--- src/rtl/mbr_fetch_queue.sv ---
// Prefetching instruction byte queue: fills a DEPTH-byte ring from word-wide memory
// reads and presents the head byte/halfword (MBR1/MBR2) and an extended A-bus value.
module mbr_fetch_queue #(
    parameter int unsigned DEPTH       = 8,
    parameter int unsigned FETCH_BYTES = 4
) (
    input  logic                         clk,
    input  logic                         reset,
    output logic                         fetch_req,
    output logic [31:0]                  fetch_addr,
    input  logic                         mem_valid,
    input  logic [8*FETCH_BYTES-1:0]     mem_data,
    input  logic                         pc_load,
    input  logic [31:0]                  pc_in,
    input  logic                         consume1,
    input  logic                         consume2,
    input  logic                         ena_a,
    input  logic                         size2,
    input  logic                         to_signed,
    output logic [7:0]                   mbr1,
    output logic [15:0]                  mbr2,
    output logic                         mbr1_ok,
    output logic                         mbr2_ok,
    output logic [7:0]                   mbr2mpc,
    output logic [31:0]                  a_bus,
    output logic [31:0]                  pc,
    output logic [$clog2(DEPTH+1)-1:0]   count
);
    localparam int unsigned CW = $clog2(DEPTH + 1);
    localparam int unsigned PW = (DEPTH > 1) ? $clog2(DEPTH) : 1;
    localparam int unsigned SW = $clog2(FETCH_BYTES);

    logic [7:0]    buf_q [DEPTH];
    logic [PW-1:0] head;
    logic [PW-1:0] tail;
    logic [PW-1:0] head1;
    logic          pending;
    logic          discard;
    logic [SW-1:0] skip;

    logic          accept;
    logic [CW-1:0] n_written;
    logic [1:0]    pop;

    // Pointer advance modulo DEPTH; n is always below DEPTH.
    function automatic logic [PW-1:0] wrap_add(input logic [PW-1:0] p, input int unsigned n);
        int unsigned s;
        s = 32'(p) + n;
        if (s >= DEPTH) s = s - DEPTH;
        return PW'(s);
    endfunction

    // Write acceptance, pop size and request decision for this cycle.
    always_comb begin
        accept    = mem_valid && pending && !discard && !pc_load;
        n_written = accept ? CW'(FETCH_BYTES - 32'(skip)) : '0;
        pop       = 2'd0;
        if (consume2 && count >= CW'(2))
            pop = 2'd2;
        else if (consume1 && count >= CW'(1))
            pop = 2'd1;
        fetch_req = !reset && !pending && !pc_load && ((32'(count) + FETCH_BYTES) <= DEPTH);
    end

    // Queue storage; bytes below skip belong to addresses before the redirect target.
    always_ff @(posedge clk) begin
        if (accept && !reset) begin
            for (int unsigned k = 0; k < FETCH_BYTES; k++) begin
                if (k >= 32'(skip))
                    buf_q[wrap_add(tail, k - 32'(skip))] <= mem_data[8*k +: 8];
            end
        end
    end

    // Control state: pointers, count, pc and the single outstanding request.
    always_ff @(posedge clk) begin
        if (reset) begin
            head       <= '0;
            tail       <= '0;
            count      <= '0;
            pc         <= '0;
            fetch_addr <= '0;
            pending    <= 1'b0;
            discard    <= 1'b0;
            skip       <= '0;
        end else if (pc_load) begin
            head       <= '0;
            tail       <= '0;
            count      <= '0;
            pc         <= pc_in;
            fetch_addr <= {pc_in[31:SW], SW'(0)};
            skip       <= pc_in[SW-1:0];
            // A response landing in the redirect cycle retires the old request itself.
            if (pending) begin
                if (mem_valid) begin
                    pending <= 1'b0;
                    discard <= 1'b0;
                end else begin
                    discard <= 1'b1;
                end
            end
        end else begin
            head  <= wrap_add(head, 32'(pop));
            tail  <= wrap_add(tail, 32'(n_written));
            count <= count + n_written - CW'(pop);
            pc    <= pc + 32'(pop);
            if (mem_valid && pending) begin
                pending <= 1'b0;
                discard <= 1'b0;
                if (!discard) skip <= '0;
            end
            if (fetch_req) begin
                pending    <= 1'b1;
                fetch_addr <= fetch_addr + 32'(FETCH_BYTES);
            end
        end
    end

    // Head byte/halfword views and the OR-mux A-bus driver.
    always_comb begin
        head1   = wrap_add(head, 1);
        mbr1_ok = (count >= CW'(1));
        mbr2_ok = (count >= CW'(2));
        mbr1    = mbr1_ok ? buf_q[head] : 8'h00;
        mbr2    = mbr2_ok ? {buf_q[head], buf_q[head1]} : 16'h0000;
        mbr2mpc = mbr1;
        a_bus   = 32'h0;
        if (ena_a) begin
            if (size2)
                a_bus = {{16{to_signed & mbr2[15]}}, mbr2};
            else
                a_bus = {{24{to_signed & mbr1[7]}}, mbr1};
        end
    end

endmodule

--- config.mk ---
export PLATFORM = ihp-sg13g2
export DESIGN_NAME = mbr_fetch_queue
export DESIGN_NICKNAME = d
export VERILOG_FILES = /design/src/rtl/mbr_fetch_queue.sv
export SDC_FILE = /design/constraint.sdc
export NUM_CORES = 1
export LEC_CHECK = 0
export ABC_AREA = 1
export BUFFER_PORTS_ARGS = -buffer_cell sg13g2_buf_1
export CAP_MARGIN = 30
export CORE_MARGIN = 30
export CORE_UTILIZATION = 52
export DETAILED_ROUTE_END_ITERATION = 12
export PLACE_DENSITY = 0.79
export SYNTH_ARGS = -nofsm -noshare
export SYNTH_HDL_FRONTEND = slang
export SYNTH_SLANG_ARGS = --single-unit
--- constraint.sdc ---
create_clock -name clk -period 2.4 [get_ports clk]
set_clock_uncertainty 0.05 [all_clocks]
set_input_delay 0.48 -clock clk [delete_from_list [all_inputs] [get_ports clk]]
set_output_delay 0.48 -clock clk [all_outputs]
set_load 0.02 [all_outputs]
==> results of run 1 <==
==> worst min path at each step <==
stage / end / slack (ns) / cells after the start
3_5_place_dp: discard / 0.24 / 2
3_3_place_gp: discard / 0.23 / 2
5_1_grt: pc[4] / 0.22 / 3
6_report: discard / 0.25 / 2
4_1_cts: pc[5] / 0.22 / 3
2_1_floorplan: discard / 0.22 / 2
==> cells in the final DEF, fill, tap and decap left out, drive strengths merged <==
master,n
a221oi,9
buf,488
nand3b,2
dfrbpq,140
nand3,71
nor2,120
xor2,7
a21o,5
and2,2
tielo,2
xnor2,18
and3,1
o21ai,194
nor3,35
nand4,14
a22oi,127
nand2b,20
tiehi,140
nor2b,9
nand2,156
nor4,3
a21oi,208
inv,195
==> cells in the mapped netlist, drive strengths merged <==
cell	count
nor2b	9
buf	122
dfrbpq	140
nand4	14
nand2	156
nor2	120
inv	183
nand3b	2
tielo	1
nor3	35
nor4	3
nand3	71
a21oi	208
tiehi	1
and3	1
nand2b	20
o21ai	194
a22oi	127
and2	2
xnor2	18
xor2	7
a221oi	9
a21o	5
==> layer usage <==
| metal | vias up | global-route usage | part of all wire |
|---|---|---|---|
| Metal1 | 5945 | - | - |
| Metal3 | 872 | 0.180 | 0.43 |
| Metal5 | - | 0.000170 | 0.0023 |
| Metal2 | 5764 | 0.293 | 0.46 |
| Metal4 | 40 | 0.0150 | 0.11 |
==> per-stage QoR <==
stage	area (sq um)	util	cells	total power (uW)
detailed placement	20800	0.605	1832	5820
global route	23300	0.678	1966	9270
global placement	20800	0.605	1832	5780
CTS	22800	0.664	1940	8770
finish	23300	0.678	1966	8960
floorplan	19000	-	1588	5060
==> power groups by stage <==
stage | Clock, uW | Combinational (uW) | Sequential (uW)
5_1_grt | 3000 | 2480 | 3790
3_5_place_dp | 0 | 2050 | 3770
2_1_floorplan | 0 | 1310 | 3750
4_1_cts | 2890 | 2130 | 3760
3_3_place_gp | 0 | 2010 | 3770
6_report | 2890 | 2300 | 3760
==> cell type report <==
| type | count | area, sq um | area share |
|---|---|---|---|
| clock buffers | 49 | 1500 | 0.0647 |
| clock inverters | 12 | 65.3 | 0.00281 |
| inverters | 183 | 1030 | 0.0442 |
| multi-input cells | 1001 | 9300 | 0.400 |
| flip-flops and latches | 140 | 6870 | 0.296 |
| tie cells | 142 | 1030 | 0.0443 |
| repair buffers | 439 | 3450 | 0.148 |
==> tightest hold or removal path: stages, from the launching register on <==
cell and delay [ns]:
dfrbpq_1 0.18, a21oi_1 0.05, nor3_1 0.03
==> logic make-up after synthesis <==
logic type      count (synthesis)  share of synthesized area
compound gates                543                      0.291
buf+inv                       305                      0.106
xor+xnor                       25                     0.0202
simple gates                  433                      0.200
flops                         140                      0.382
other cells                     2                   0.000809
==> registers in the layout (all words and copies together) (netlist names) <==
register	cells
tail	3
count	4
discard	1
pending	1
head	3
fetch_addr	30
buf_q	64
skip	2
pc	32
==> timing repair <==
item                                    in CTS  in global routing
pin swaps                                   21                 41
hold endpoints to repair                     0                  0
setup buffers                               47                 34
gates resized for setup                     37                 66
endpoints found under the setup margin      54                 66
==> impl_results.md, run 1 <==
* End of the worst register-to-register path: pc[22]
* Kind of cell adding the most delay to the critical path: simple AND/OR/NAND/NOR gates
* RSZ-0062 raised after global routing: yes
* Cell count after synthesis at 1448
* Static leakage power at 0.827 uW
* Min-delay worst type: flop to flop
* Length in cells of the worst reg-to-reg path at 21
* Start-to-end type of the worst setup path: flop to flop
* Critical Path, Cell by Cell: nor3_2 > buf_2 > nor2_2 > inv_2 > o21ai_1 > nand4_1 > nor3_2 > nand4_1 > buf_2 > nor3_2 > nand4_1 > buf_2 > nor2_2 > nand3_1 > nor2_2 > nand2_2 > buf_1 > buf_8 > o21ai_1 > nand3b_1 > nand2_1
* Final period utilization at 0.991
* TritonCTS Buffers at between 40 and 50
* Transition time at the pin with the least slew margin at 0.351 ns
* Largest net degree at the start of global routing at 17
* Count of cell instances traversed by the critical path at 21
* Register clock-pin slew on the reported worst setup and hold paths at 0.03 ns
* Area share of the largest cell type after synthesis at 0.382
* Post-Route Hold Slack at 0.245 ns
* Flop2flop setup slack at 0.02 ns
* Share of layout cells above drive strength 1 at 0.0890
* Routed wire length at 57400 um
* Maximum VDD drop at 15.3 mV
* Most area-consuming cells after synthesis: dfrbpq_1, a21oi_1, o21ai_1
* Final-stage net count at between 2000 and 2500
* Max_slew headroom at 0.860
* Startpoint of the most critical hold path: discard
* Port buffer count at 205
* Number of levels the H-tree was split into at 5
* Part of the Yosys area used for sequential elements at 0.382
* X dimension of the die at 246 um
* Setup Viol. Count Final at 0
* Kind of end point of the critical path: flop
* Unique cell type count in the Yosys netlist at 30
* Count of buffer and inverter cells on the critical path at 6
* Shortest period the worst path allows at 2.38 ns
* Mean Syn Cell Area at 12.4 sq um
* Clk root buf: buf_8
* Amount of wire on Metal3 after detailed routing at 24600 um
* DR pass1 iterations at 5
* Failing checks: fanout limit
* Worst-case clock buffer depth at 3
* End of the critical path: pc[22]
* Signed area change from the synthesized netlist to the final layout at 29.6%
* Maximum achievable frequency at 421 MHz
* Clock sink count at 140
* Arrival time worst endpoint at roughly 2.6 ns
* Worst slack, placed at -0.244 ns
* Clock insertion delay at the later pin of the skew report at approximately 0.37 ns
* Net switching power of the design at 2650 uW
* Antenna Violating Nets Remaining at 0
* Final Worst Setup Slack at 0.0222 ns
* Pins over their slew limit at 0
* Core ar. at 34300 sq um
* Proportion of total power due to net switching at 0.295
* Sum Neg Setup Slack at 0 ns
* Count of vias placed by the detailed router at 12621
* Metal4 layer wire length in the routed design at 6500 um
* Pins over their fanout limit at 1
* Initial antenna violation count at 0
* HPWL after DPL at 44900 um
* Detail-routed via count per cell at around 6.4
* Run status: finished, violations left
* Highest net fanout along the worst path at 4
* IO Pins at 208
* Routed len/inst at approximately 29 um
* Data required time at the worst endpoint at 2.59 ns
* First-pass GRT wire length at between 80000 and 90000 um
* Critical register-to-register path startpoint: count[1]
* Cell type of the slowest stage on the worst timing path: dfrbpq_2
* GRT Overall Usage at 0.119
* Type of element launching the critical path: flop
* Max-cap viol count at 0
* Count of final hold-check violations at 0
* Area enclosed by the die boundary at 60400 sq um
* Start point of the critical path: count[1]
* Area leader, netlist: dfrbpq_1
* Initial cell density of the core at 0.523
* Num rows at ~50
* CTS tree: done
* Fraction of power consumed by the clock network at 0.323
* Vias in the first global route at 11468
* Power Density at 385 nW/um^2
* Total of fill cells in the finished design at ~1700
* Power share of the sequential group at 0.420
* Global placement routability congestion at 0.624
* Internal power at ~6300 uW
* Slowest cell delay on critical path at about 0.19 ns
* Antenna Cells at 0
* Wire length on Metal2 at 26200 um
* Total of hold buffers inserted after clock tree synthesis at 0
* GR Overflow Total at 0
* DRC errors left at 0
* Height of the chip at 246 um
* Relative contribution of combinational cells to total power at 0.257
* Tap Count at 0
* Flop and latch count out of synthesis at 140
* DR iter-0 viols at between 1000 and 1500
* Yosys warning count at 1
* Netlist area before placement at 17900 sq um
(Power assumes the default switching activity.)
==> run 2: changes to the inputs <==
--- a/config.mk
+++ b/config.mk
@@ -8,10 +8,12 @@
 export ABC_AREA = 1
 export BUFFER_PORTS_ARGS = -buffer_cell sg13g2_buf_1
 export CAP_MARGIN = 30
-export CORE_MARGIN = 30
+export CORE_MARGIN = 20
 export CORE_UTILIZATION = 52
 export DETAILED_ROUTE_END_ITERATION = 12
 export PLACE_DENSITY = 0.79
+export SLEW_MARGIN = 30
 export SYNTH_ARGS = -nofsm -noshare
 export SYNTH_HDL_FRONTEND = slang
 export SYNTH_SLANG_ARGS = --single-unit
+export TNS_END_PERCENT = 20
==> impl_results.md, run 2 (same netlist as run 1, synthesis figures left out) <==
* Run status: finished, violations left
* Failing checks: fanout limit
* Clock insertion delay at the later pin of the skew report at approximately 0.38 ns
* Antenna Violating Nets Remaining at 0
* DR pass1 iterations at 5
* GR Overflow Total at 0
* Pins over their slew limit at 0
* Maximum achievable frequency at 424 MHz
* Pins over their fanout limit at 1
* Static leakage power at approximately 0.8 uW
* Cell type of the slowest stage on the worst timing path: dfrbpq_2
* Count of buffer and inverter cells on the critical path at 3
* Register clock-pin slew on the reported worst setup and hold paths at roughly 0.03 ns
* Count of vias placed by the detailed router at approximately 12000
* RSZ-0062 raised after global routing: yes
* Count of final hold-check violations at 0
* Highest net fanout along the worst path at 3
* Power Density at between 300 and 400 nW/um^2
* Max_slew headroom at 0.771
* Kind of end point of the critical path: flop
* Clk root buf: buf_8
* Routed wire length at approximately 52000 um
* DR iter-0 viols at 927
* Core ar. at 33600 sq um
* Cell area reported after detailed placement at 20900 sq um
* Initial cell density of the core at 0.534
* Register name with the most flops: buf_q
* Most frequent standard cell in the layout excluding fill and tap cells: buf_1
* Setup Viol. Count Final at 0
* Kind of cell adding the most delay to the critical path: simple AND/OR/NAND/NOR gates
* Vias in the first global route at 11229
* Tap Count at 0
* Total of fill cells in the finished design at 1762
* Post-route standard cell area excluding fillers at 22900 sq um
* Critical Path, Cell by Cell: nor3_2 > nand2_2 > nand2_2 > o21ai_1 > nand4_1 > nor3_2 > nand4_1 > nor3_2 > nand4_1 > buf_4 > buf_8 > nor2_2 > nand3_1 > nor2_2 > nand2_2 > nor3_2 > buf_1 > xnor2_1 > o21ai_1
* Number of levels the H-tree was split into at 5
* Type of element launching the critical path: flop
* Slowest cell delay on critical path at around 0.19 ns
* Min-delay worst type: input pin to flop
* IO Pins at 208
* Initial antenna violation count at 0
* HPWL after DPL at 41300 um
* Post-Route Hold Slack at 0.239 ns
* Final-stage net count at 1990
* CTS tree: done
* Num rows at 48
* Number of flip-flops in the largest register at 64
* Shortest period the worst path allows at 2.36 ns
* Arrival time worst endpoint at around 2.6 ns
* Amount of wire on Metal3 after detailed routing at 23000 um
* Start-to-end type of the worst setup path: flop to flop
* Share of layout cells above drive strength 1 at 0.0820
* Final period utilization at 0.982
* Area enclosed by the die boundary at 51000 sq um
* Worst-case clock buffer depth at 3
* Port buffer count at 205
* DRC errors left at 0
* Routed len/inst at 27.0 um
* Most frequent cells in the layout: buf_1, a21oi_1, o21ai_1
* Clock sink count at 140
* Biggest registers after layout: buf_q (64), pc (32), fetch_addr (30)
* Wire length on Metal2 at 23800 um
* X dimension of the die at roughly 230 um
* First-pass GRT wire length at 77900 um
* Total of hold buffers inserted after clock tree synthesis at 0
* Maximum VDD drop at ~10 mV
* Global placement routability congestion at 0.608
* Height of the chip at 226 um
* Data required time at the worst endpoint at 2.59 ns
* Largest net degree at the start of global routing at 17
* Antenna Cells at 0
* Transition time at the pin with the least slew margin at 0.575 ns
* Top routing layer in use: Metal5
* Critical Path Most Common Cell: nor3_2
* Metal4 layer wire length in the routed design at 5170 um
* TritonCTS Buffers at 49
* Signed area change from the synthesized netlist to the final layout at 27.6%
* Detail-routed via count per cell at 6.21
* Max-cap viol count at 0
* Sum Neg Setup Slack at 0 ns
* GRT Overall Usage at 0.132
## run 2: area by class of cell
| type | instances | area (sq um) | share of cell area |
|---|---|---|---|
| repair buffers | 400 | 3130 | 0.137 |
| multi-input cells | 1001 | 9270 | 0.405 |
| inverters | 183 | 1020 | 0.0446 |
| flip-flops and latches | 140 | 6870 | 0.300 |
| clock inverters | 12 | 65.3 | 0.00285 |
| tie cells | 142 | 1030 | 0.0450 |
| clock buffers | 49 | 1500 | 0.0657 |
## run 2: path summary, 6_finish.rpt
kind	startpoint	end	cells after the start	slack (ns)
min	pc_in[12]	pc[12]	3	0.24
min reg2reg	discard	discard	2	0.25
max reg2reg	count[2]	pc[24]	19	0.04
max	count[2]	pc[24]	19	0.04
## run 2: repair_timing
action	4_1_cts	5_1_grt
hold endpoints to repair	0	0
setup endpoints to repair	45	66
setup buffers	1	23
gates resized for setup	28	57
pin swaps	2	22
## run 2: where the power goes
group          internal (uW)  switching [uW]
clock                   1990             899
combinational            713            1410
sequential              3560             191
total                   6270            2500
## run 2: layer usage
layer,vias up,track usage
Metal5,-,0
Metal4,18,0.0173
Metal3,702,0.203
Metal2,5378,0.321
Metal1,5862,-
## run 2: worst min-delay path, cell delays in order
cell     delay [ns]
buf_1          0.06
nand2_1        0.04
o21ai_1        0.04
## run 2: metrics by stage
stage | total power [uW] | setup WS, ns | instances | util
after CTS | 8660 | -0.0124 | 1904 | 0.670
final | 8770 | 0.0433 | 1927 | 0.681
after global routing | 9130 | -0.155 | 1927 | 0.681
after global placement | 5700 | -0.0843 | 1842 | 0.620
after detailed placement | 5740 | -0.116 | 1842 | 0.620
after floorplan | 5060 | -0.130 | 1588 | -
==> run 3: changes to the inputs <==
--- a/config.mk
+++ b/config.mk
@@ -5,11 +5,10 @@
 export SDC_FILE = /design/constraint.sdc
 export NUM_CORES = 1
 export LEC_CHECK = 0
-export ABC_AREA = 1
 export BUFFER_PORTS_ARGS = -buffer_cell sg13g2_buf_1
 export CAP_MARGIN = 30
 export CORE_MARGIN = 20
-export CORE_UTILIZATION = 52
+export CORE_UTILIZATION = 53
 export DETAILED_ROUTE_END_ITERATION = 12
 export PLACE_DENSITY = 0.79
 export SLEW_MARGIN = 30
==> impl_results.md, run 3 <==
* Max_slew headroom at 0.736
* Transition time at the pin with the least slew margin at around 0.66 ns
* Num rows at 51
* Routed wire length at between 50000 and 60000 um
* Yosys warning count at 1
* Start-to-end type of the worst setup path: flop to output pin
* Worst-case clock buffer depth at 3
* DR iter-0 viols at 944
* Max-cap viol count at 0
* Number of flip-flops in the largest register at 64
* Tap Count at 0
* Maximum achievable frequency at 437 MHz
* Pins over their slew limit at 0
* Maximum VDD drop at around 6.7 mV
* Register clock-pin slew on the reported worst setup and hold paths at 0.03 ns
* GRT Overall Usage at 0.121
* Initial cell density of the core at 0.540
* CTS tree: done
* Power share of the sequential group at 0.487
* Post-route standard cell area excluding fillers at around 24000 sq um
* Netlist area before placement at 20400 sq um
* Share of layout cells above drive strength 1 at 0.0555
* Static leakage power at 1.01 uW
* Count of vias placed by the detailed router at around 11000
* Post-Route Hold Slack at 0.246 ns
* Global routing's busiest layer: Metal2
* Min-delay worst type: input pin to flop
* Height of the chip at 236 um
* Area leader, netlist: dfrbpq_1
* First-pass GRT wire length at around 77000 um
* Biggest registers after layout: buf_q (64), pc (32), fetch_addr (30)
* Largest net degree at the start of global routing at 17
* Area enclosed by the die boundary at approximately 56000 sq um
* GR Overflow Total at 0
* Relative contribution of combinational cells to total power at 0.119
* Kind of end point of the critical path: output pin
* Count of final hold-check violations at 0
* Clock insertion delay at the later pin of the skew report at 0.38 ns
* Pins over their fanout limit at 1
* Number of levels the H-tree was split into at 5
* Most area-consuming cells after synthesis: dfrbpq_1, mux2_1, a21oi_1
* Most instantiated cells after synthesis: mux2_1, dfrbpq_1, buf_1
* Core ar. at 37700 sq um
* DRC errors left at 0
* Vias in the first global route at between 10000 and 15000
* Arrival time worst endpoint at about 1.8 ns
* Net switching power of the design at 1530 uW
* Sum Neg Setup Slack at 0 ns
* Clk root buf: buf_8
* Type of element launching the critical path: flop
* Most frequent cells in the layout: buf_1, mux2_1, tiehi
* Power Density at 308 nW/um^2
* Most common cell in the synthesized netlist: mux2_1
* Run status: finished, violations left
* Cell area reported after detailed placement at 22100 sq um
* Shortest period the worst path allows at 2.29 ns
* Cell count after synthesis at about 1400
* Length in cells of the worst reg-to-reg path at 8
* Setup Viol. Count Final at 0
* HPWL after DPL at 40000 um
* Final period utilization at 0.953
* Overall power of the completed layout at 7320 uW
* Failing checks: fanout limit
* Prevailing post-synth register cell: dfrbpq_1
* Start point of the critical path: head[1]
* Unique cell type count in the Yosys netlist at 40
* Part of the Yosys area used for sequential elements at 0.337
* Data required time at the worst endpoint at between 1.5 and 2 ns
* DR pass1 iterations at 4
* X dimension of the die at about 240 um
* Antenna Cells at 0
* Port buffer count at 205
* Mean Syn Cell Area at roughly 15 sq um
* End of the worst register-to-register path: buf_q[4][7]
* Clock sink count at 140
* End of the critical path: a_bus[0]
* Area share of the largest cell type after synthesis at 0.337
* Signed area change from the synthesized netlist to the final layout at 16.6%
* Finished Core Util at 0.630
* Most frequent standard cell in the layout excluding fill and tap cells: buf_1
* Metal2 GRT Util at 0.288
* Global placement routability congestion at ~0.57
* Worst Hold Path Cells at 3
* Routed len/inst at 30.6 um
* Critical register-to-register path startpoint: tail[1]
* IO Pins at 208
* Initial antenna violation count at 0
* Highest net fanout along the worst path at 8
* Proportion of total power due to net switching at 0.209
* Final-stage net count at 1756
* Antenna Violating Nets Remaining at 0
* Metal3 usage in global routing at 0.198
* Metal4 Usage GRT at 0.00869
* Fraction of power consumed by the clock network at 0.394
* Flop and latch count out of synthesis at 140
* Detail-routed via count per cell at ~6.5
* Internal power at 5780 uW
* Register name with the most flops: buf_q
* Flop2flop setup slack at 0.42 ns
* TritonCTS Buffers at 49
## run 3: cell types whose count changed in the layout (fill, tap and decap cells not counted), moves of 55 or more
cell,change
a21oi_1,-99
a22oi_1,-66
and2_1,+55
inv_1,-151
mux2_1,+197
nand2_1,-97
o21ai_1,-108
## run 3: logic make-up after synthesis
| kind of cell | share of synthesized area |
|---|---|
| mux | 0.202 |
| flops | 0.337 |
| xor+xnor | 0.0314 |
| buf+inv | 0.0844 |
| simple gates | 0.209 |
| other cells | 0.000713 |
| compound gates | 0.136 |
## run 3: through the flow
| step | cells | setup WS, ns |
|---|---|---|
| 3_3_place_gp | 1630 | 0.295 |
| 4_1_cts | 1691 | -0.0116 |
| 3_5_place_dp | 1630 | 0.251 |
| 6_report | 1693 | 0.113 |
| 5_1_grt | 1693 | -0.00680 |
| 2_1_floorplan | 1490 | 0.587 |
## run 3: worst min-delay path by stage
stage | end | start | slack, ns
floorplan | discard | discard | 0.22
global placement | discard | discard | 0.24
detailed placement | discard | discard | 0.25
CTS | fetch_addr[17] | pc_in[17] | 0.23
global route | fetch_addr[17] | pc_in[17] | 0.20
finish | pc[17] | pc_in[17] | 0.25
## run 3: layer usage
metal | wire (um) | up-vias | part of all wire
Metal5 | 42 | - | 0.00081
Metal4 | 4050 | 10 | 0.078
Metal3 | 24000 | 575 | 0.46
Metal2 | 23700 | 5127 | 0.46
Metal1 | - | 5338 | -
## run 3: final cells by class
type / instances / area [sq um]
fillers: 1941 / 13900
multi-input cells: 1006 / 11800
flip-flops and latches: 140 / 6860
repair buffers: 317 / 2350
clock buffers: 49 / 1500
tie cells: 142 / 1030
inverters: 27 / 160
clock inverters: 12 / 65.3
## run 3: worst max-delay path, cell delays in order (launching register included)
cell      delay [ns]
dfrbpq_2        0.21
buf_1           0.16
nand2_1         0.09
xnor2_1         0.14
buf_1           0.19
o21ai_1         0.10
nor2_1          0.15
mux2_1          0.14
and2_1          0.08
buf_1           0.12
## run 3: power groups by stage
stage               sequential [uW]  combinational [uW]  clock, uW
floorplan                      3550                 605          0
global placement               3570                 828          0
CTS                            3560                 854       2880
global route                   3580                 943       3010
detailed placement             3580                 845          0
finish                         3560                 867       2880
## run 3: timing repair
action / CTS / global route
pin swaps: 0 / 1
setup buffers: 0 / 2
gates resized for setup: 4 / 10
hold buffers: 0 / 0
setup endpoints to repair: 13 / 23
